===== config.mk =====
export PLATFORM = asap7
export DESIGN_NAME = forward_layer_seq
export DESIGN_NICKNAME = d
export VERILOG_FILES = /design/src/rtl/nn_fixed_pkg.sv /design/src/rtl/sigmoid_plan.sv /design/src/rtl/forward_layer_seq.sv
export SDC_FILE = /design/constraint.sdc
export NUM_CORES = 1
export LEC_CHECK = 0
export BUFFER_PORTS_ARGS = -buffer_cell BUFx4_ASAP7_75t_R
export CAP_MARGIN = 20
export CORE_ASPECT_RATIO = 1.2
export CORE_MARGIN = 1
export CORE_UTILIZATION = 48
export CORNER = BC
export CTS_BUF_LIST = BUFx4_ASAP7_75t_R BUFx8_ASAP7_75t_R
export CTS_CLUSTER_SIZE = 28
export DETAILED_ROUTE_END_ITERATION = 6
export HOLD_SLACK_MARGIN = 15.0
export PLACE_DENSITY_LB_ADDON = 0.2
export SLEW_MARGIN = 40
export SYNTH_ARGS = -nofsm -noshare
export SYNTH_HDL_FRONTEND = slang
export SYNTH_SLANG_ARGS = --single-unit

===== constraint.sdc =====
# times in ps, capacitances in fF
create_clock -name clk -period 1235 [get_ports clk]
set_input_delay 185.25 -clock clk [delete_from_list [all_inputs] [get_ports clk]]
set_output_delay 185.25 -clock clk [all_outputs]
set_load 1 [all_outputs]

===== src/rtl/nn_fixed_pkg.sv =====
// Fixed-point constants, PLAN sigmoid segment table, saturation helper and
// FSM state encodings shared by the forward and backprop layer blocks.
package nn_fixed_pkg;

    localparam int DW_DEF   = 16;
    localparam int FRAC_DEF = 10;
    localparam int ONE_Q    = 1 << FRAC_DEF;

    // PLAN constants are stored as NUM / 2**SH so they rescale with FRAC
    localparam int PLAN_BP_HI_NUM   = 5;
    localparam int PLAN_BP_HI_SH    = 0;
    localparam int PLAN_BP_MID_NUM  = 19;
    localparam int PLAN_BP_MID_SH   = 3;
    localparam int PLAN_BP_LO_NUM   = 1;
    localparam int PLAN_BP_LO_SH    = 0;
    localparam int PLAN_OFF_HI_NUM  = 27;
    localparam int PLAN_OFF_HI_SH   = 5;
    localparam int PLAN_OFF_MID_NUM = 5;
    localparam int PLAN_OFF_MID_SH  = 3;
    localparam int PLAN_OFF_LO_NUM  = 1;
    localparam int PLAN_OFF_LO_SH   = 1;
    localparam int PLAN_SLOPE_HI_SH  = 5;
    localparam int PLAN_SLOPE_MID_SH = 3;
    localparam int PLAN_SLOPE_LO_SH  = 2;

    typedef enum logic [2:0] {
        IDLE,
        LOAD,
        MAC,
        ACT,
        OUT
    } state_t;

    // Clamp a signed value into the range of a w-bit two's complement number
    function automatic logic signed [63:0] sat(input logic signed [63:0] v, input int w);
        logic signed [63:0] hi;
        logic signed [63:0] lo;
        hi = (64'sd1 <<< (w - 1)) - 64'sd1;
        lo = -(64'sd1 <<< (w - 1));
        if (v > hi) return hi;
        if (v < lo) return lo;
        return v;
    endfunction

endpackage


===== src/rtl/sigmoid_plan.sv =====
// Combinational piecewise-linear (PLAN) sigmoid on a signed Q-format input;
// output is unsigned in [0, 1.0].
module sigmoid_plan
    import nn_fixed_pkg::*;
#(
    parameter int DW   = DW_DEF,
    parameter int FRAC = FRAC_DEF
) (
    input  logic signed [DW-1:0] i_z,
    output logic        [DW-1:0] o_a
);

    localparam logic [DW-1:0] ONE     = DW'((FRAC == FRAC_DEF) ? ONE_Q : (1 << FRAC));
    localparam logic [DW-1:0] BP_HI   = DW'(PLAN_BP_HI_NUM   << (FRAC - PLAN_BP_HI_SH));
    localparam logic [DW-1:0] BP_MID  = DW'(PLAN_BP_MID_NUM  << (FRAC - PLAN_BP_MID_SH));
    localparam logic [DW-1:0] BP_LO   = DW'(PLAN_BP_LO_NUM   << (FRAC - PLAN_BP_LO_SH));
    localparam logic [DW-1:0] OFF_HI  = DW'(PLAN_OFF_HI_NUM  << (FRAC - PLAN_OFF_HI_SH));
    localparam logic [DW-1:0] OFF_MID = DW'(PLAN_OFF_MID_NUM << (FRAC - PLAN_OFF_MID_SH));
    localparam logic [DW-1:0] OFF_LO  = DW'(PLAN_OFF_LO_NUM  << (FRAC - PLAN_OFF_LO_SH));
    localparam logic [DW-1:0] Z_MIN   = {1'b1, {(DW-1){1'b0}}};
    localparam logic [DW-1:0] Z_MAXP  = {1'b0, {(DW-1){1'b1}}};

    logic [DW-1:0] w_mag;
    logic [DW-1:0] w_f;

    // The most negative input has no positive twin, so its magnitude is clamped
    always_comb begin
        if (!i_z[DW-1])
            w_mag = $unsigned(i_z);
        else if ($unsigned(i_z) == Z_MIN)
            w_mag = Z_MAXP;
        else
            w_mag = $unsigned(-i_z);

        if (w_mag >= BP_HI)
            w_f = ONE;
        else if (w_mag >= BP_MID)
            w_f = (w_mag >> PLAN_SLOPE_HI_SH) + OFF_HI;
        else if (w_mag >= BP_LO)
            w_f = (w_mag >> PLAN_SLOPE_MID_SH) + OFF_MID;
        else
            w_f = (w_mag >> PLAN_SLOPE_LO_SH) + OFF_LO;
    end

    assign o_a = i_z[DW-1] ? (ONE - w_f) : w_f;

endmodule


===== src/rtl/forward_layer_seq.sv =====
// Time-multiplexed fully-connected layer: one shared MAC walks every neuron,
// with valid/ready streaming and in-place coefficient load/delta update.
module forward_layer_seq
    import nn_fixed_pkg::*;
#(
    parameter int N_IN  = 2,
    parameter int N_OUT = 3,
    parameter int DW    = DW_DEF,
    parameter int FRAC  = FRAC_DEF,
    parameter int ACC_W = 40,
    localparam int AW   = $clog2(N_OUT * (N_IN + 1)),
    localparam int JW   = (N_OUT > 1) ? $clog2(N_OUT) : 1
) (
    input  logic          clk,
    input  logic          reset_n,
    input  logic          coeff_we,
    input  logic          coeff_mode,
    input  logic [AW-1:0] coeff_addr,
    input  logic [DW-1:0] coeff_wdata,
    output logic          coeff_ready,
    input  logic          in_valid,
    output logic          in_ready,
    input  logic [DW-1:0] in_data,
    output logic          out_valid,
    input  logic          out_ready,
    output logic [DW-1:0] out_data,
    output logic [DW-1:0] out_z,
    output logic [JW-1:0] out_idx,
    output logic          out_last,
    output logic          busy
);

    localparam int NCOEF = N_OUT * (N_IN + 1);
    localparam int KW    = $clog2(N_IN + 1);

    state_t                  r_state;
    logic signed [DW-1:0]    r_coef [NCOEF];
    logic signed [DW-1:0]    r_x [N_IN];
    logic [KW-1:0]           r_k;
    logic [JW-1:0]           r_j;
    logic signed [ACC_W-1:0] r_acc;
    logic                    r_out_valid;
    logic                    r_out_last;
    logic [DW-1:0]           r_out_data;
    logic [DW-1:0]           r_out_z;
    logic [JW-1:0]           r_out_idx;

    int                      w_rsel;
    logic signed [DW-1:0]    w_coef;
    logic signed [DW-1:0]    w_x;
    logic signed [DW-1:0]    w_old;
    logic signed [DW-1:0]    w_new;
    logic signed [DW-1:0]    w_z;
    logic signed [2*DW-1:0]  w_prod;
    logic signed [ACC_W-1:0] w_shift;
    logic [DW-1:0]           w_a;

    // MAC step 0 reads the bias slot (i = N_IN); step k > 0 pairs w_j,(k-1) with x_(k-1)
    always_comb begin
        w_rsel = int'(r_j) * (N_IN + 1) + ((r_k == '0) ? N_IN : (int'(r_k) - 1));
        w_coef = '0;
        w_old  = '0;
        w_x    = '0;
        for (int n = 0; n < NCOEF; n++) begin
            if (n == w_rsel)
                w_coef = r_coef[n];
            if (n == int'(coeff_addr))
                w_old = r_coef[n];
        end
        for (int n = 0; n < N_IN; n++) begin
            if (n + 1 == int'(r_k))
                w_x = r_x[n];
        end
    end

    assign w_prod  = (2*DW)'(w_coef) * (2*DW)'(w_x);
    assign w_shift = r_acc >>> FRAC;
    assign w_z     = DW'(sat(64'(w_shift), DW));
    assign w_new   = coeff_mode ? DW'(sat(64'(w_old) + 64'($signed(coeff_wdata)), DW))
                                : $signed(coeff_wdata);

    sigmoid_plan #(
        .DW   (DW),
        .FRAC (FRAC)
    ) u_sigmoid (
        .i_z (w_z),
        .o_a (w_a)
    );

    always_ff @(posedge clk or negedge reset_n) begin
        if (!reset_n) begin
            r_state     <= IDLE;
            r_k         <= '0;
            r_j         <= '0;
            r_acc       <= '0;
            r_out_valid <= 1'b0;
            r_out_last  <= 1'b0;
            r_out_data  <= '0;
            r_out_z     <= '0;
            r_out_idx   <= '0;
            for (int n = 0; n < NCOEF; n++)
                r_coef[n] <= '0;
            for (int n = 0; n < N_IN; n++)
                r_x[n] <= '0;
        end else begin
            case (r_state)
                // Coefficient writes and the first input beat may land on the same edge
                IDLE: begin
                    if (coeff_we) begin
                        for (int n = 0; n < NCOEF; n++) begin
                            if (n == int'(coeff_addr))
                                r_coef[n] <= w_new;
                        end
                    end
                    if (in_valid) begin
                        r_x[0] <= $signed(in_data);
                        r_j    <= '0;
                        if (N_IN == 1) begin
                            r_k     <= '0;
                            r_state <= MAC;
                        end else begin
                            r_k     <= KW'(1);
                            r_state <= LOAD;
                        end
                    end
                end
                LOAD: begin
                    if (in_valid) begin
                        for (int n = 0; n < N_IN; n++) begin
                            if (n == int'(r_k))
                                r_x[n] <= $signed(in_data);
                        end
                        if (int'(r_k) == N_IN - 1) begin
                            r_k     <= '0;
                            r_state <= MAC;
                        end else begin
                            r_k <= r_k + KW'(1);
                        end
                    end
                end
                MAC: begin
                    if (r_k == '0)
                        r_acc <= {{(ACC_W-DW-FRAC){w_coef[DW-1]}}, w_coef, {FRAC{1'b0}}};
                    else
                        r_acc <= r_acc + {{(ACC_W-2*DW){w_prod[2*DW-1]}}, w_prod};
                    if (int'(r_k) == N_IN)
                        r_state <= ACT;
                    else
                        r_k <= r_k + KW'(1);
                end
                ACT: begin
                    r_out_z     <= w_z;
                    r_out_data  <= w_a;
                    r_out_idx   <= r_j;
                    r_out_last  <= (int'(r_j) == N_OUT - 1);
                    r_out_valid <= 1'b1;
                    r_state     <= OUT;
                end
                OUT: begin
                    if (out_ready) begin
                        r_out_valid <= 1'b0;
                        r_k         <= '0;
                        if (r_out_last) begin
                            r_state <= IDLE;
                        end else begin
                            r_j     <= r_j + JW'(1);
                            r_state <= MAC;
                        end
                    end
                end
                default: r_state <= IDLE;
            endcase
        end
    end

    assign coeff_ready = (r_state == IDLE);
    assign in_ready    = (r_state == IDLE) || (r_state == LOAD);
    assign busy        = (r_state != IDLE);
    assign out_valid   = r_out_valid;
    assign out_data    = r_out_data;
    assign out_z       = r_out_z;
    assign out_idx     = r_out_idx;
    assign out_last    = r_out_last;

endmodule


===== asap7_excerpts/config.mk =====
# From asap7/config.mk (excerpt)
# A value set with ?= is a default, which the design's own settings replace.
export DONT_USE_CELLS          = *x1p*_ASAP7* *xp*_ASAP7*
export DONT_USE_CELLS          += SDF* ICG*
export MIN_ROUTING_LAYER       ?= M2
export MIN_CLK_ROUTING_LAYER   ?= M4
export MAX_ROUTING_LAYER       ?= M7

===== asap7_excerpts/tech.lef =====
# From asap7/lef/asap7_tech_1x_201209.lef (excerpt)
LAYER M2
  TYPE ROUTING ;
  DIRECTION HORIZONTAL ;
  WIDTH 0.018 ;
  PITCH 0.045 0.036 ;
END M2
LAYER M3
  TYPE ROUTING ;
  DIRECTION VERTICAL ;
  PITCH 0.036 ;
  WIDTH 0.018 ;
END M3
LAYER M4
  TYPE ROUTING ;
  DIRECTION HORIZONTAL ;
  PITCH 0.048 ;
  WIDTH 0.024 ;
END M4
LAYER M5
  TYPE ROUTING ;
  DIRECTION VERTICAL ;
  PITCH 0.048 ;
  WIDTH 0.024 ;
END M5
LAYER M6
  TYPE ROUTING ;
  DIRECTION HORIZONTAL ;
  PITCH 0.064 ;
  WIDTH 0.032 ;
END M6
LAYER M7
  TYPE ROUTING ;
  DIRECTION VERTICAL ;
  PITCH 0.064 ;
  WIDTH 0.032 ;
  TYPE ROUTING ;
  DIRECTION VERTICAL ;
END M7
# From asap7/lef/asap7sc7p5t_28_R_1x_220121a.lef (excerpt)
SITE asap7sc7p5t
  CLASS CORE ;
  SIZE 0.054 BY 0.270 ;
END asap7sc7p5t

===== asap7_excerpts/setRC.tcl =====
# From asap7/setRC.tcl (excerpt)
# Resistance in kohm and capacitance in fF, per um of wire. Final timing uses extracted values instead.
set_layer_rc -layer M2 -resistance 4.62311E-02 -capacitance 1.84542E-01
set_layer_rc -layer M3 -resistance 3.63251E-02 -capacitance 1.53955E-01
set_layer_rc -layer M4 -resistance 2.03083E-02 -capacitance 1.89434E-01
set_layer_rc -layer M5 -resistance 1.93005E-02 -capacitance 1.71593E-01
set_layer_rc -layer M6 -resistance 1.18619E-02 -capacitance 1.76146E-01
set_layer_rc -layer M7 -resistance 1.25311E-02 -capacitance 1.47030E-01
set_wire_rc -signal -resistance 3.23151E-02 -capacitance 1.73323E-01
set_wire_rc -clock -resistance 5.13971E-02 -capacitance 1.44549E-01

===== asap7_excerpts/cells.lib =====
/* Excerpt of the cell library that the flow read, with its values unchanged. Cells: for some kinds
   of gate, the type with the most total area after synthesis of the first run. Some cells of the
   worst setup path after layout of the first run are included. Delay tables are given for some arcs
   of that path. Where several tables fit an arc's edges, the slowest sets its delay; tables that
   set no delay on this path are left out. Further tables are examples, with their first few index
   points only. All files have the units and conditions of the first. Everything else is left out.
   */
/* asap7/lib/NLDM/asap7sc7p5t_AO_RVT_FF_nldm_211120.lib.gz */
library (asap7sc7p5t_AO_RVT_FF_nldm_211120) {
  delay_model : table_lookup;
  capacitive_load_unit (1,ff);
  leakage_power_unit : "1pW";
  time_unit : "1ps";
  voltage_unit : "1V";
  nom_temperature : 0;
  nom_voltage : 0.77;
  operating_conditions (PVT_0P77V_0C) {
    process : 1;
    temperature : 0;
    voltage : 0.77;
  }
  lu_table_template (delay_template_7x7_x1) {
    variable_1 : input_net_transition;
    variable_2 : total_output_net_capacitance;
  }
  cell (AO21x1_ASAP7_75t_R) {
    area : 0.08748;
    pin (Y) {
      direction : output;
      function : "(A1 * A2) + (B)";
      timing () {
        related_pin : "B";
        timing_sense : positive_unate;
        timing_type : combinational;
        when : "(!A1 * A2)";
        cell_fall (delay_template_7x7_x1) {
          index_1 ("5, 10, 20, 40, 80, 160, 320");
          index_2 ("0.72, 1.44, 2.88, 5.76, 11.52, 23.04, 46.08");
          values ( \
            "14.9859, 17.1689, 20.9613, 27.8794, 41.2786, 67.9014, 121.083", \
            "16.1007, 18.2854, 22.0666, 28.9953, 42.4014, 69.0261, 122.209", \
            "18.1893, 20.3957, 24.1997, 31.1317, 44.5267, 71.1549, 124.335", \
            "21.4145, 23.7052, 27.5874, 34.5734, 48.0512, 74.688, 127.859", \
            "26.231, 28.6314, 32.6428, 39.769, 53.2913, 80.0352, 133.199", \
            "33.7709, 36.3984, 40.5847, 47.8101, 61.3779, 88.0961, 141.433", \
            "45.2899, 48.1824, 52.787, 60.49, 74.245, 101.124, 154.347" \
          );
        }
      }
    }
    pin (A1) {
      direction : input;
      capacitance : 0.620008;
      rise_capacitance : 0.620008;
      fall_capacitance : 0.611597;
    }
    pin (A2) {
      direction : input;
      capacitance : 0.634173;
      rise_capacitance : 0.634173;
      fall_capacitance : 0.634001;
    }
    pin (B) {
      direction : input;
      capacitance : 0.634463;
      rise_capacitance : 0.626818;
      fall_capacitance : 0.634463;
    }
  }
}
/* asap7/lib/NLDM/asap7sc7p5t_SIMPLE_RVT_FF_nldm_211120.lib.gz */
library (asap7sc7p5t_SIMPLE_RVT_FF_nldm_250407) {
  lu_table_template (delay_template_7x7) {
    variable_1 : input_net_transition;
    variable_2 : total_output_net_capacitance;
  }
  cell (FAx1_ASAP7_75t_R) {
    area : 0.20412;
    cell_leakage_power : 145.43;
    leakage_power () {
      value : 145.43;
    }
    pin (CON) {
      direction : output;
      function : "(!A * !B) + (!A * !CI) + (!B * !CI)";
    }
    pin (SN) {
      direction : output;
      function : "(A * B * !CI) + (A * !B * CI) + (!A * B * CI) + (!A * !B * !CI)";
      timing () {
        related_pin : "B";
        timing_sense : positive_unate;
        timing_type : combinational;
        when : "(!A * CI)";
        cell_fall (delay_template_7x7) {
          index_1 ("5, 10, 20, 40, 80, 160, 320");
          index_2 ("0.72, 1.44, 2.88, 5.76, 11.52, 23.04, 46.08");
          values ( \
            "26.0642, 35.2077, 53.072, 88.2657, 158.28, 298.339, 577.99", \
            "27.3898, 36.5802, 54.5155, 89.7752, 159.843, 299.853, 579.414", \
            "30.2927, 39.5261, 57.5141, 92.8292, 163.034, 303.031, 582.783", \
            "35.8554, 45.5019, 63.7409, 99.1487, 169.394, 309.532, 589.118", \
            "43.9678, 55.1111, 75.2914, 111.829, 182.271, 322.397, 602.209", \
            "55.5913, 68.6726, 92.3052, 133.974, 207.855, 348.594, 628.31", \
            "72.643, 88.2233, 116.248, 165.319, 250.596, 399.648, 681" \
          );
        }
      }
    }
    pin (A) {
      direction : input;
      capacitance : 2.04328;
      rise_capacitance : 2.04328;
      fall_capacitance : 2.0414;
    }
    pin (B) {
      direction : input;
      capacitance : 2.24198;
      rise_capacitance : 2.23871;
      fall_capacitance : 2.24198;
    }
    pin (CI) {
      direction : input;
      capacitance : 1.65129;
      rise_capacitance : 1.64904;
      fall_capacitance : 1.65129;
    }
  }
  cell (NOR2x1_ASAP7_75t_R) {
    area : 0.08748;
    cell_leakage_power : 45.8729;
    leakage_power () {
      value : 45.8729;
    }
    pin (Y) {
      direction : output;
      function : "(!A * !B)";
    }
    pin (A) {
      direction : input;
      capacitance : 1.08944;
      rise_capacitance : 1.05275;
      fall_capacitance : 1.08944;
    }
    pin (B) {
      direction : input;
      capacitance : 1.10419;
      rise_capacitance : 1.10419;
      fall_capacitance : 1.10223;
    }
  }
  cell (OR3x1_ASAP7_75t_R) {
    area : 0.08748;
    pin (Y) {
      direction : output;
      function : "(A) + (B) + (C)";
      timing () {
        related_pin : "B";
        timing_sense : positive_unate;
        timing_type : combinational;
        cell_fall (delay_template_7x7) {
          index_1 ("5, 10, 20, 40, 80, 160, 320");
          index_2 ("0.72, 1.44, 2.88, 5.76, 11.52, 23.04, 46.08");
          values ( \
            "19.2169, 21.7814, 26.0397, 33.4254, 47.1044, 73.8192, 127.044", \
            "20.2748, 22.8326, 27.0857, 34.4821, 48.1633, 74.8882, 128.115", \
            "22.4748, 25.0305, 29.2927, 36.6892, 50.3726, 77.0935, 130.352", \
            "25.9875, 28.6273, 33.0291, 40.5594, 54.3197, 81.0686, 134.302", \
            "31.447, 34.216, 38.7115, 46.3394, 60.2711, 87.1582, 140.417", \
            "40.3625, 43.3191, 47.9924, 55.8124, 69.782, 96.7108, 150.181", \
            "54.7927, 58.0733, 63.2417, 71.4313, 85.6963, 112.686, 165.906" \
          );
        }
      }
    }
    pin (A) {
      direction : input;
      capacitance : 0.653695;
      rise_capacitance : 0.653695;
      fall_capacitance : 0.652467;
    }
    pin (B) {
      direction : input;
      capacitance : 0.613187;
      rise_capacitance : 0.60146;
      fall_capacitance : 0.613187;
    }
    pin (C) {
      direction : input;
      capacitance : 0.646268;
      rise_capacitance : 0.633163;
      fall_capacitance : 0.646268;
    }
  }
}
/* asap7/lib/NLDM/asap7sc7p5t_SEQ_RVT_FF_nldm_220123.lib */
library (asap7sc7p5t_SEQ_RVT_FF_nldm_220123) {
  power_lut_template (passive_power_template_7x1) {
    variable_1 : input_transition_time;
  }
  cell (DFFASRHQNx1_ASAP7_75t_R) {
    area : 0.37908;
    leakage_power () {
      value : 190.671;
    }
    pin (QN) {
      direction : output;
      function : "IQN";
    }
    pin (CLK) {
      direction : input;
      capacitance : 0.503152;
      rise_capacitance : 0.503152;
      fall_capacitance : 0.502958;
      internal_power () {
        when : "(!D * !RESETN * !SETN * !QN)";
        rise_power (passive_power_template_7x1) {
          index_1 ("5, 10");
          values ( \
            "0.3345, 0.32966" \
          );
        }
      }
    }
    pin (D) {
      direction : input;
      capacitance : 0.623429;
      rise_capacitance : 0.623429;
      fall_capacitance : 0.620511;
    }
    pin (RESETN) {
      direction : input;
      capacitance : 0.802909;
      rise_capacitance : 0.802909;
      fall_capacitance : 0.800303;
    }
    pin (SETN) {
      direction : input;
      capacitance : 1.16446;
      rise_capacitance : 1.16211;
      fall_capacitance : 1.16446;
    }
    ff (IQN,IQNN) {
      clear : "!SETN";
      clocked_on : "CLK";
      next_state : "!D";
      preset : "!RESETN";
    }
  }
}

Word level (Yosys, flattened, before mapping) --
Index checks and enable logic that the tools add are counted.
Word-level totals: bits of input ports 42, output and inout port bits 39, bits in registers 259, word-level logic and storage cells 167
Cells by class: $add $sub $neg 11, eq/ne operators 34, reductions and logical operators 26, mux-type cells 67, multipliers 2, $lt $le $gt $ge 7
Operator list (count):
- $mux W16 | 38
- $eq A4 B32 Y1 const A | 4
- $eq A3 B32 Y1 const A | 2
- $mux W32 | 2
- $add A40 B40 Y40 | 1
- $mux W40 | 1
- $add A5 B32 Y32 | 1
- $eq A2 B32 Y1 const A | 1
- $eq A5 B32 Y1 const A | 1
- $logic_not A32 Y1 | 1
- $mul A16 B16 Y32 | 1
- $pmux W16 S2 | 1
- $gt A30 B16 Y1 const B | 1
- $lt A30 B16 Y1 const B | 1
- $reduce_and A3 Y1 | 10
- $eq A4 B4 Y1 const A | 5
- $mux W2 | 9
- $add A16 B16 Y17 | 1
- $gt A17 B16 Y1 const B | 1
- $lt A17 B16 Y1 const B | 1
- $eq A16 B16 Y1 const B | 1
- $ge A16 B11 Y1 const B | 1
- $ge A16 B12 Y1 const B | 1
- $ge A16 B13 Y1 const B | 1
- 33 further kinds | 60

Longest topological paths before layout --
Gate-level depths: netlist of the first run.
depth after elaboration 17, depth in mapped cells 46, mapped depth without buffers 41

By module --
A second synthesis of the first run with hierarchy kept.
Second synthesis, totals: cell total of the unflattened synthesis 3193, area, all modules 403.720 um^2
By module, submodules not included:
- forward_layer_seq | cells an instance 3050, seq. area each 98.182 um^2, area each 388.586 um^2, instances 1
- sigmoid_plan | cells an instance 143, seq. area each 0.000 um^2, area each 15.134 um^2, instances 1

Worst setup path before layout of the first run --
No wires, ideal clock.
kind flip-flop to flip-flop, start register r_k[0], end register r_acc[36], path buffers 6, data arrival time 1033.2 ps, period minus slack after synthesis 1048.9 ps, setup slack 186.1 ps, library setup time 15.7 ps, cell stages (with the launch flop) 44, cells stage by stage DFFASRHQNx1 BUFx2 BUFx3 BUFx2 OR3x1 BUFx2 OA222x2 OA211x2 AO21x1 OA211x2 BUFx2 BUFx2 NOR2x1 FAx1 INVx1 FAx1 INVx1 FAx1 [... 8 more ...] OA21x2 OA21x2 OR4x1 AO32x1 AO211x2 AND3x1 OA22x2 OR3x1 INVx1 OR3x1 XNOR2x2 OA21x2 OR5x1 AOI22x1 OR3x1 XNOR2x2 OA21x2 OAI22x1
On the way: cells in the longest elaborated chain, start to end 16, elaborated cells on any way between the ends 29, those cells by class add/sub (3); mul (1); eq/ne (10); mux (13); reduce/logical (2)
RTL lines:
- start, declared | RTL line forward_layer_seq.sv:39 | logic [KW-1:0] r_k;
- start signal, assigned | RTL line forward_layer_seq.sv:137 | r_k <= r_k + KW'(1);
- start signal, assigned | RTL line forward_layer_seq.sv:149 | r_k <= r_k + KW'(1);
- $sub A2 B1 Y3 or $logic_not A2 Y1 (tied branches) | RTL line forward_layer_seq.sv:60, forward_layer_seq.sv:142
- $mux W32 | RTL line forward_layer_seq.sv:60 | w_rsel = int'(r_j) * (N_IN + 1) + ((r_k == '0) ? N_IN : (int'(r_k) - 1));
- $add A5 B32 Y32 | RTL line forward_layer_seq.sv:60
- $logic_not A32 Y1 | RTL line forward_layer_seq.sv:65 | if (n == w_rsel)
- $mux W16 (9 in a row) | RTL line forward_layer_seq.sv:65
- $mul A16 B16 Y32 | RTL line forward_layer_seq.sv:76 | assign w_prod = (2*DW)'(w_coef) * (2*DW)'(w_x);
- $add A40 B40 Y40 | RTL line forward_layer_seq.sv:145 | r_acc <= r_acc + {{(ACC_W-2*DW){w_prod[2*DW-1]}}, w_prod};
- $mux W40 * | RTL line forward_layer_seq.sv:142 | if (r_k == '0)
- end signal, assigned | RTL line forward_layer_seq.sv:143 | r_acc <= {{(ACC_W-DW-FRAC){w_coef[DW-1]}}, w_coef, {FRAC{1'b0}}};
- end signal, assigned | RTL line forward_layer_seq.sv:145
- end, declared | RTL line forward_layer_seq.sv:41 | logic signed [ACC_W-1:0] r_acc;
Every way passes the cells marked *; elsewhere a longest branch is shown, timed or not. A chain may end at the register's enable or synchronous reset.

Worst setup path in the final report of the first run --
Same ends and word-level chain as after synthesis.

The excerpt's cells in the synthesized netlist of the first run --
Instances and area:
- DFFASRHQNx1 | count 254, area 96.286 um^2
- FAx1 | count 242, area 49.397 um^2
- NOR2x1 | count 329, area 28.781 um^2
- AO21x1 | count 299, area 26.157 um^2
- OR3x1 | count 96, area 8.398 um^2
- types not in the excerpt (39) | count 2077, area 199.323 um^2
- total | count 3297, area 408.342 um^2

Cell delays on the worst setup path of the routed design of the first run --
Loads are pin plus wire capacitance. Wire resistance can move a delay away from a plain table lookup.
Launch: kind flip-flop to flip-flop, launch clock arrival 69.4 ps
Arcs:
- DFFASRHQNx1 | arc CLK -> QN, edge in and out rise -> rise, wire delay to the input 0.0 ps, input transition 11.7 ps, load capacitance 14.11 fF, arc delay 80.4 ps, output arrival 149.9 ps
- INVx1 | arc A -> Y, edge in and out rise -> fall, wire delay to the input 1.4 ps, input transition 94.8 ps, load capacitance 19.93 fF, arc delay 72.4 ps, output arrival 223.7 ps
- OR3x1 | arc B -> Y, edge in and out fall -> fall, wire delay to the input 11.4 ps, input transition 126.5 ps, load capacitance 9.65 fF, arc delay 60.2 ps, output arrival 295.3 ps
- OA222x2 | arc B1 -> Y, edge in and out fall -> fall, wire delay to the input 2.3 ps, input transition 57.0 ps, load capacitance 0.52 fF, arc delay 33.4 ps, output arrival 331.1 ps
- OA211x2 | arc B -> Y, edge in and out fall -> fall, wire delay to the input 0.1 ps, input transition 8.6 ps, load capacitance 0.77 fF, arc delay 25.4 ps, output arrival 356.5 ps
- AO21x1 | arc B -> Y, edge in and out fall -> fall, wire delay to the input 0.1 ps, input transition 10.4 ps, load capacitance 0.53 fF, arc delay 15.6 ps, output arrival 372.1 ps
- OA211x2 | arc B -> Y, edge in and out fall -> fall, wire delay to the input 0.0 ps, input transition 7.7 ps, load capacitance 23.09 fF, arc delay 47.4 ps, output arrival 419.6 ps
- OR2x2 | arc B -> Y, edge in and out fall -> fall, wire delay to the input 11.3 ps, input transition 79.3 ps, load capacitance 2.28 fF, arc delay 33.1 ps, output arrival 464.0 ps
- FAx1 | arc B -> SN, edge in and out fall -> fall, wire delay to the input 0.1 ps, input transition 12.3 ps, load capacitance 2.40 fF, arc delay 48.7 ps, output arrival 512.9 ps
- FAx1 | arc B -> CON, edge in and out fall -> rise, wire delay to the input 0.2 ps, input transition 51.1 ps, load capacitance 0.72 fF, arc delay 26.5 ps, output arrival 539.7 ps
- FAx1 | arc CON -> SN, edge in and out rise -> fall, wire delay to the input 0.0 ps, input transition 33.1 ps, load capacitance 0.76 fF, arc delay 13.0 ps, output arrival 552.7 ps
- INVx1 | arc A -> Y, edge in and out fall -> rise, wire delay to the input 0.0 ps, input transition 25.8 ps, load capacitance 1.75 fF, arc delay 13.7 ps, output arrival 566.4 ps
- [... 17 more ...]
- OA22x2 | arc B1 -> Y, edge in and out fall -> fall, wire delay to the input 0.2 ps, input transition 17.5 ps, load capacitance 2.47 fF, arc delay 23.5 ps, output arrival 1011.0 ps
- OR3x1 | arc C -> Y, edge in and out fall -> fall, wire delay to the input 0.3 ps, input transition 11.5 ps, load capacitance 0.73 fF, arc delay 20.9 ps, output arrival 1032.2 ps
- INVx1 | arc A -> Y, edge in and out fall -> rise, wire delay to the input 0.1 ps, input transition 8.5 ps, load capacitance 0.71 fF, arc delay 6.1 ps, output arrival 1038.4 ps
- OR3x1 | arc C -> Y, edge in and out rise -> rise, wire delay to the input 0.1 ps, input transition 7.0 ps, load capacitance 3.74 fF, arc delay 19.6 ps, output arrival 1058.0 ps
- XNOR2x2 | arc B -> Y, edge in and out rise -> fall, wire delay to the input 0.6 ps, input transition 25.5 ps, load capacitance 3.30 fF, arc delay 31.5 ps, output arrival 1090.1 ps
- OA21x2 | arc A2 -> Y, edge in and out fall -> fall, wire delay to the input 0.2 ps, input transition 14.2 ps, load capacitance 2.64 fF, arc delay 21.5 ps, output arrival 1111.7 ps
- OR5x1 | arc E -> Y, edge in and out fall -> fall, wire delay to the input 0.2 ps, input transition 11.2 ps, load capacitance 1.46 fF, arc delay 35.7 ps, output arrival 1147.6 ps
- AOI22x1 | arc A2 -> Y, edge in and out fall -> rise, wire delay to the input 0.1 ps, input transition 16.4 ps, load capacitance 0.81 fF, arc delay 11.7 ps, output arrival 1159.4 ps
- OR3x1 | arc A -> Y, edge in and out rise -> rise, wire delay to the input 0.1 ps, input transition 27.3 ps, load capacitance 1.11 fF, arc delay 15.3 ps, output arrival 1174.8 ps
- XNOR2x2 | arc B -> Y, edge in and out rise -> fall, wire delay to the input 0.1 ps, input transition 9.4 ps, load capacitance 1.98 fF, arc delay 26.5 ps, output arrival 1201.4 ps
- OA21x2 | arc A2 -> Y, edge in and out fall -> fall, wire delay to the input 0.1 ps, input transition 11.9 ps, load capacitance 1.50 fF, arc delay 18.9 ps, output arrival 1220.4 ps
- OAI22x1 | arc A2 -> Y, edge in and out fall -> rise, wire delay to the input 0.2 ps, input transition 11.1 ps, load capacitance 0.68 fF, arc delay 9.0 ps, output arrival 1229.6 ps
At the end point: data arrival time 1229.7 ps, required time 1286.5 ps, setup slack 56.8 ps

==> results of run 1 <==
## logic make-up (layout without fill, tap and decap cells)
family / Yosys count / count (layout) / synth area share
DFF: 254 / 254 / 0.236
other: 2 / 259 / 0.000214
xor gates and xnor gates: 215 / 215 / 0.0844
AOI/OAI and AO/OA: 810 / 810 / 0.224
buffers and inverters: 681 / 632 / 0.0877
adders and majority gates: 311 / 311 / 0.143
and+or+nand+nor: 1024 / 1024 / 0.224
## worst min-delay path by stage
stage,from,cells past startpoint,to
after floorplan,r_acc[3]$_DFFE_PN0P_,1,r_acc[3]$_DFFE_PN0P_
after detailed placement,r_acc[3]$_DFFE_PN0P_,1,r_acc[3]$_DFFE_PN0P_
after CTS,r_acc[3]$_DFFE_PN0P_,1,r_acc[3]$_DFFE_PN0P_
after global routing,r_acc[1]$_DFFE_PN0P_,1,r_acc[1]$_DFFE_PN0P_
after global placement,r_acc[3]$_DFFE_PN0P_,1,r_acc[3]$_DFFE_PN0P_
final,r_acc[3]$_DFFE_PN0P_,1,r_acc[3]$_DFFE_PN0P_
## per-stage QoR
step	cells	hold slack [ps]	instance area, um^2	utilization	setup WS (ps)
final	3801	38.2	433	0.511	56.8
after global routing	3801	39.5	433	0.511	11.2
after CTS	3794	38.4	431	0.509	62.7
after detailed placement	3743	38.1	423	0.500	65.9
after global placement	3743	37.9	423	0.500	69.8
after floorplan	3554	36.9	420	-	186
## final cells by class
cell class / instances / share of cell area
Tap cell: 296 / 0.0200
Timing Repair Buffer: 102 / 0.0256
Multi-Input combinational cell: 2360 / 0.640
Clock buffer: 45 / 0.0163
Tie cell: 259 / 0.0262
Sequential cell: 254 / 0.223
Inverter: 479 / 0.0484
Clock inverter: 6 / 0.000978
## metal layers
metal | up-vias | GRT usage
M1 | 10500 | -
M2 | 17100 | 0.258
M3 | 1708 | 0.283
M4 | 186 | 0.0161
M5 | 2 | 0.0160
M6 | 0 | 0
M7 | - | 0
## cells in the final DEF (no fill, tap or decap), types with 10 or more instances in the layout
| master | n |
|---|---|
| INVx1 | 479 |
| NOR2x1 | 329 |
| AO21x1 | 299 |
| DFFASRHQNx1 | 254 |
| TIEHIx1 | 254 |
| FAx1 | 242 |
| AND2x2 | 186 |
| OA21x2 | 143 |
| XNOR2x2 | 139 |
| OR2x2 | 126 |
| NAND2x1 | 114 |
| OR3x1 | 96 |
| BUFx4 | 85 |
| AND3x1 | 83 |
| OA22x2 | 78 |
| XOR2x2 | 76 |
| MAJx2 | 69 |
| OA211x2 | 65 |
| OAI21x1 | 62 |
| AOI21x1 | 46 |
| OR4x1 | 38 |
| BUFx8 | 34 |
| OA222x2 | 31 |
| AND4x1 | 24 |
| OAI22x1 | 24 |
| BUFx3 | 18 |
| AOI22x1 | 16 |
| AO32x1 | 10 |
## state kept, by name (all words and copies together) (netlist names)
register and count:
r_k 2, r_x 32, out_data 11, r_j 2, out_z 16, out_idx 2, r_coef 144, out_last 1
out_valid 1, r_state 3, r_acc 40
==> flow_summary_export.csv, run 1 <==
group,metric,value,unit
run_status,outcome,"completed",
critical_path,cpMaxStageDelayCell,"DFFASRHQNx1",
clock_tree,clkTransAtPathRegs,12,ps
clock_tree,cts_tree,"built",
critical_path,cp_top_family,"compound AO/OA/AOI/OAI gates",
critical_path,critical_path_arrival,1230,ps
layout,syn2layout_area_growth,5.92,%
die,row_count,118,
sta,rsz0062_at_grt,"no",
critical_path,crit_end,"r_acc[36]$_DFFE_PN0P_",
detailed_routing,drt_iter0_drc,749,
die,start_util,0.482,
logic_synthesis,synthDistinctLibCells,44,
global_routing,grt_usage,0.120,
logic_synthesis,synth_top_area_cell,"DFFASRHQNx1",
global_routing,grt_pass1_wl,14900,um
critical_path,worstSetupPathType,"register to register",
clock_tree,cts_hold_buf,0,
sta,fmax,849,MHz
logic_synthesis,avgSynthCellArea,0.124,um^2
detailed_routing,avgViaCountPerCell,7.75,
placement,io_buffers,75,
layout,multi_input_area,277,um^2
run,maxCapViolCount,0,
die,ios,81,
logic_synthesis,netlist_top_cells_area,"DFFASRHQNx1 24%, FAx1 12%, NOR2x1 7.0%, AO21x1 6.4%, XNOR2x2 5.5%",
detailed_routing,drtAntennaViolNets,0,
logic_synthesis,synth_most_common_cell,"INVx1",
layout,final_nets,3771,
worst_hold_path,hp-class,"register to register",
clock_tree,cts_resized,0,
critical_path,worstPathMaxFanout,22,
sta,worst_pin_slew,177,ps
die,die_width,28.6,um
sta,setup_viol,0,
logic_synthesis,synth-seq-area-share,0.236,
critical_path,critPathBufInv,6,
critical_path,rr_startpoint,"r_k[0]$_DFFE_PN0P_",
sta,fin_crit_sh,0.954,
logic_synthesis,synth_area,408,um^2
detailed_routing,avgRoutedWirePerCell,2.57,um
clock_tree,numCtsBuffers,31,
sta,hold_viol_final,0,
die,core,846,um^2
clock_tree,cts_num_sinks,254,
global_routing,grt_max_degree,109,
sta,maxSlewHeadroom,0.445,
clock_tree,clockBufferDepth,3,
layout,drive_above_1_share,0.311,
detailed_routing,wl_m2,3290,um
clock_tree,cts_setup_buffers,0,
critical_path,crit_start,"r_k[0]$_DFFE_PN0P_",
die,die_h,34.0,um
detailed_routing,num_vias,29500,
sta,fin_setup_tns,0,ps
critical_path,cp-start-kind,"register",
logic_synthesis,async_flop_share,1.00,
critical_path,crit_cells,39,
detailed_routing,dr.pass1.iters,4,
detailed_routing,dr_wl_m4,792,um
critical_path,r2r_end,"r_acc[36]$_DFFE_PN0P_",
die,design.die.area,972,um^2
detailed_routing,drt-total-wl,9780,um
detailed_routing,drcViolationCount,0,
sta,skew,5.87,ps
layout,regArea,96.3,um^2
critical_path,critical_path.max_stage_delay,80,ps
critical_path,required,1286,ps
logic_synthesis,synth_top_area_share,0.236,
logic_synthesis,yosysWarnings,1,
global_routing,globalRouteOverflowTotal,0,
clock_tree,htreeDepth,1,
sta,finalCriticalPeriod,1178,ps
detailed_routing,m3_wirelength,5520,um
clock_tree,clock_latency,70,ps
global_routing,grt_pass1_vias,26600,
sta,drv_slew,0,
layout,antennaDiodeCount,0,
critical_path,endpoint_kind,"register",
placement,place_congestion,0.597,
logic_synthesis,synthTopCellsByCount,"479 x INVx1, 329 x NOR2x1, 299 x AO21x1",
critical_path,rrSetupSlack,57,ps
placement,place_hpwl,7320,um
logic_synthesis,ys_ff_latch,254,
clock_tree,root_buffer,"BUFx8",
logic_synthesis,netlist_instances,3297,
critical_path,rr_worst_depth,39,
logic_synthesis,synth_ff_type,"DFFASRHQNx1",
layout,fillers,4638,
Power of run 1 is not shown: default switching activity piles up to over one toggle a cycle in this logic, so the estimate is an artifact.
==> inputs of run 2 (changes only) <==
- CORE_ASPECT_RATIO: 1.2 -> 0.75
==> run 2 against run 1 <==
Clock skew rose by 3.3 ps; final cell count down 1.5%; sequential cell count unchanged; worst hold slack gained 0.30 ps.
==> flow_summary_export.csv, run 2 (synthesis results as in run 1) <==
group,metric,value,unit
clock_tree,cts_num_sinks,254,
global_routing,globalRouteOverflowTotal,0,
worst_hold_path,hp-class,"register to register",
critical_path,required,1288,ps
clock_tree,cts_hold_buf,0,
layout,drive_above_1_share,0.313,
clock_tree,clkTransAtPathRegs,12,ps
detailed_routing,dr.pass1.iters,4,
die,core,845,um^2
placement,io_buffers,75,
global_routing,grt_max_degree,107,
detailed_routing,drt-total-wl,10200,um
clock_tree,clockBufferDepth,3,
run,maxCapViolCount,0,
detailed_routing,drt_iter0_drc,844,
layout,reg.largest.list,"r_coef x144, r_acc x40, r_x x32",
sta,hold_viol_final,0,
die,start_util,0.483,
critical_path,cpMaxStageDelayCell,"DFFASRHQNx1",
detailed_routing,num_vias,30200,
placement,place_congestion,0.605,
layout,mostFrequentLayoutCells,"479 x INVx1, 329 x NOR2x1, 299 x AO21x1",
clock_tree,cts_resized,0,
sta,maxSlewHeadroom,0.441,
critical_path,worstSetupPathType,"register to register",
clock_tree,root_buffer,"BUFx8",
layout,antennaDiodeCount,0,
clock_tree,clock_latency,74,ps
layout,largest_reg_flops,144,
layout,final_common_cell,"INVx1",
detailed_routing,avgViaCountPerCell,8.06,
sta,fin_setup_tns,0,ps
critical_path,worstPathMaxFanout,18,
run_status,outcome,"completed",
critical_path,critical_path_arrival,1222,ps
detailed_routing,dr_wl_m4,1690,um
clock_tree,numCtsBuffers,31,
layout,syn2layout_area_growth,5.79,%
clock_tree,cts_tree,"built",
layout,regMostFlops,"r_coef",
clock_tree,htreeDepth,1,
critical_path,cpMostUsedCell,"OA21x2",
critical_path,critical_path.max_stage_delay,75,ps
global_routing,grt_pass1_wl,15300,um
die,ios,81,
sta,drv_slew,0,
detailed_routing,avgRoutedWirePerCell,2.72,um
detailed_routing,m3_wirelength,4220,um
detailed_routing,wl_m2,4140,um
die,design.die.area,973,um^2
critical_path,endpoint_kind,"register",
die,die_width,35.7,um
sta,finalCriticalPeriod,1169,ps
global_routing,grt_pass1_vias,25800,
clock_tree,cts_setup_buffers,0,
sta,worst_pin_slew,179,ps
detailed_routing,drtAntennaViolNets,0,
critical_path,cp-start-kind,"register",
sta,fin_crit_sh,0.947,
die,die_h,27.3,um
sta,skew,9.20,ps
sta,setup_viol,0,
die,row_count,93,
sta,rsz0062_at_grt,"no",
placement,place_hpwl,7600,um
layout,final_nets,3773,
detailed_routing,drcViolationCount,0,
sta,fmax,855,MHz
global_routing,grt_usage,0.125,
## run 2: changes by cell type in the layout (fill, tap and decap cells not counted), sizes merged
| cell | before | now |
|---|---|---|
| BUF | 147 | 151 |
| INV | 485 | 488 |
## run 2: cell type report
type                            count  area, um^2
Tap cell                          233        6.79
Inverter                          479        21.0
Clock inverter                      9       0.627
Clock buffer                       47        7.86
Fill cell                        4576         413
Sequential cell                   254        96.3
Timing Repair Buffer              104        11.3
Multi-Input combinational cell   2360         277
Tie cell                          259        11.3
## run 2: path summary, 6_finish.rpt
| check | from | to | slack [ps] | cells after the start |
|---|---|---|---|---|
| min in group asynchronous | reset_n | out_data[6]$_DFFE_PN0P_ | 113 | 1 |
| worst max-delay path | r_j[1]$_DFFE_PN0P_ | r_acc[36]$_DFFE_PN0P_ | 66 | 39 |
| worst min register to register | r_acc[1]$_DFFE_PN0P_ | r_acc[1]$_DFFE_PN0P_ | 38 | 1 |
| max in group asynchronous | reset_n | r_x[22]$_DFFE_PN0P_ | 889 | 5 |
| worst max register to register | r_j[1]$_DFFE_PN0P_ | r_acc[36]$_DFFE_PN0P_ | 66 | 39 |
| worst min-delay path | r_acc[1]$_DFFE_PN0P_ | r_acc[1]$_DFFE_PN0P_ | 38 | 1 |
## run 2: layer usage
metal,share of wire,vias to the layer above,global-route usage
M1,-,10500,-
M2,0.41,17100,0.345
M3,0.42,2465,0.210
M4,0.17,147,0.0537
M5,0.011,6,0.00865
M6,0.000098,2,0
M7,0.00039,-,0
## run 2: through the flow
step / cells / hold slack, ps / setup slack (ps) / cell area [um^2] / utilization
floorplan: 3554 / 36.9 / 186 / 420 / -
global placement: 3682 / 38.2 / 92.8 / 421 / 0.499
detailed placement: 3684 / 38.3 / 81.7 / 422 / 0.500
CTS: 3740 / 38.6 / 83.0 / 431 / 0.510
global route: 3745 / 39.7 / 31.4 / 432 / 0.511
finish: 3745 / 38.5 / 65.8 / 432 / 0.511
## run 2: critical path, delay by kind of cell, from the launching register on
| kind | cells | cell delay, ps |
|---|---|---|
| DFF | 1 | 75 |
| xor gates and xnor gates | 4 | 132 |
| buffers and inverters | 5 | 112 |
| and+or+nand+nor | 11 | 307 |
| AOI/OAI and AO/OA | 14 | 292 |
| adders and majority gates | 5 | 215 |
Power of run 2 is left out for the same reason.
==> inputs of run 3 (changes only) <==
- CORE_UTILIZATION: 48 -> 65
==> run 3 against run 2 <==
Via count up 3.7%; fmax shrank 2.0%; largest cell class unchanged; critical endpoint unchanged; die area decreased by 25%; sequential share of layout area is 0.14 points higher; global-route usage rose by 3.6 points; sequential cell count is the same.
==> flow_summary_export.csv, run 3 (synthesis results as in run 1) <==
group,metric,value,unit
run_status,outcome,"completed",
clock_tree,numCtsBuffers,29,
critical_path,cpMaxStageDelayCell,"DFFASRHQNx1",
sta,skew,7.81,ps
clock_tree,cts_setup_buffers,0,
detailed_routing,drt-total-wl,9910,um
detailed_routing,avgRoutedWirePerCell,2.68,um
worst_hold_path,hp-class,"register to register",
clock_tree,cts_hold_buf,0,
clock_tree,cts_num_sinks,254,
layout,drive_above_1_share,0.311,
layout,syn2layout_area_growth,5.14,%
sta,fin_crit_sh,0.966,
detailed_routing,num_vias,31300,
layout,reg.largest.list,"r_coef x144, r_acc x40, r_x x32",
global_routing,grt_pass1_wl,15200,um
global_routing,grt_pass1_vias,27900,
sta,maxSlewHeadroom,0.360,
layout,fillers,3267,
sta,drv_slew,0,
run,maxCapViolCount,0,
critical_path,cp_top_family,"simple AND/OR/NAND/NOR gates",
sta,whs,38.7,ps
placement,place_inst,3646,
critical_path,critical_path_arrival,1244,ps
detailed_routing,drcViolationCount,0,
critical_path,worstSetupPathType,"register to register",
die,die_h,23.7,um
sta,setup_viol,0,
clock_tree,cts_resized,0,
clock_tree,clockBufferDepth,3,
global_routing,grt_max_degree,104,
sta,fmax,838,MHz
die,die_width,30.9,um
detailed_routing,avgViaCountPerCell,8.44,
die,ios,81,
placement,io_buffers,75,
layout,final_common_cell,"INVx1",
die,core,624,um^2
die,row_count,80,
critical_path,critical_path.max_stage_delay,72,ps
sta,worst_pin_slew,205,ps
clock_tree,root_buffer,"BUFx8",
critical_path,endpoint_kind,"register",
sta,setup_slack,42.2,ps
critical_path,required,1286,ps
placement,place_congestion,0.631,
layout,layout.cells.non_filler,3705,
global_routing,globalRouteOverflowTotal,0,
layout,largest_reg_flops,144,
die,start_util,0.654,
detailed_routing,drtAntennaViolNets,0,
critical_path,worstPathMaxFanout,18,
layout,regMostFlops,"r_coef",
die,design.die.area,733,um^2
layout,antennaDiodeCount,0,
sta,hold_viol_final,0,
global_routing,grt_usage,0.161,
layout,final_nets,3766,
clock_tree,cts_tree,"built",
placement,dp_slack,62.4,ps
clock_tree,clock_latency,71,ps
placement,place_hpwl,7530,um
sta,fin_setup_tns,0,ps
critical_path,cp-start-kind,"register",
critical_path,critPathBufInv,6,
detailed_routing,dr.pass1.iters,5,
layout,regArea,96.3,um^2
clock_tree,htreeDepth,1,
detailed_routing,drt_iter0_drc,909,
sta,finalCriticalPeriod,1193,ps
layout,mostFrequentLayoutCells,"479 x INVx1, 329 x NOR2x1, 299 x AO21x1",
sta,rsz0062_at_grt,"no",
clock_tree,clkTransAtPathRegs,13,ps
layout,multi_input_area,277,um^2
-- run 3: cell types whose count changed in the layout (fill, tap and decap cells not counted), moves of 2 or more --
cell / previous run / this run
BUFx16f: 3 / 0
BUFx3: 20 / 17
AND5x2: 4 / 2
AND5x1: 8 / 10
INVx2: 6 / 4
-- run 3: final cells by class --
class                           instances  area share
Clock inverter                          6    0.000883
Inverter                              479      0.0488
Tie cell                              259      0.0264
Tap cell                              201      0.0137
Sequential cell                       254       0.224
Timing Repair Buffer                   99      0.0237
Multi-Input combinational cell       2360       0.644
Clock buffer                           47      0.0181
-- run 3: worst reg2reg max path: cells and delay by family, from the launching register on --
family / cells / stage delay, ps
AOI/OAI and AO/OA: 14 / 296
xor gates and xnor gates: 3 / 97
adders and majority gates: 6 / 255
buffers and inverters: 6 / 133
DFF: 1 / 72
and+or+nand+nor: 11 / 322
-- run 3: final timing paths --
check                                          start                        to  slack [ps]  depth (start not counted)
max in group asynchronous                    reset_n       r_x[23]$_DFFE_PN0P_         881                          3
worst min register to register  out_z[4]$_DFFE_PN0P_      out_z[4]$_DFFE_PN0P_          39                          1
worst max-delay path              r_j[1]$_DFFE_PN0P_     r_acc[36]$_DFFE_PN0P_          42                         40
worst min-delay path            out_z[4]$_DFFE_PN0P_      out_z[4]$_DFFE_PN0P_          39                          1
worst max register to register    r_j[1]$_DFFE_PN0P_     r_acc[36]$_DFFE_PN0P_          42                         40
min in group asynchronous                    reset_n  out_data[10]$_DFFE_PN0P_         138                          1
-- run 3: routing by layer --
layer | wire length (um) | up-vias | track usage
M7 | 0 | - | 0
M6 | 13 | 0 | 0.000582
M5 | 188 | 16 | 0.0185
M4 | 2010 | 246 | 0.0620
M3 | 4470 | 3280 | 0.302
M2 | 3230 | 17300 | 0.410
M1 | - | 10400 | -
-- run 3: stage by stage --
step,utilization,instance area (um^2)
final,0.688,429
after global routing,0.688,429
after CTS,0.687,428
after detailed placement,0.674,420
after global placement,0.673,420
after floorplan,-,420
Power of run 3 is left out for the same reason.
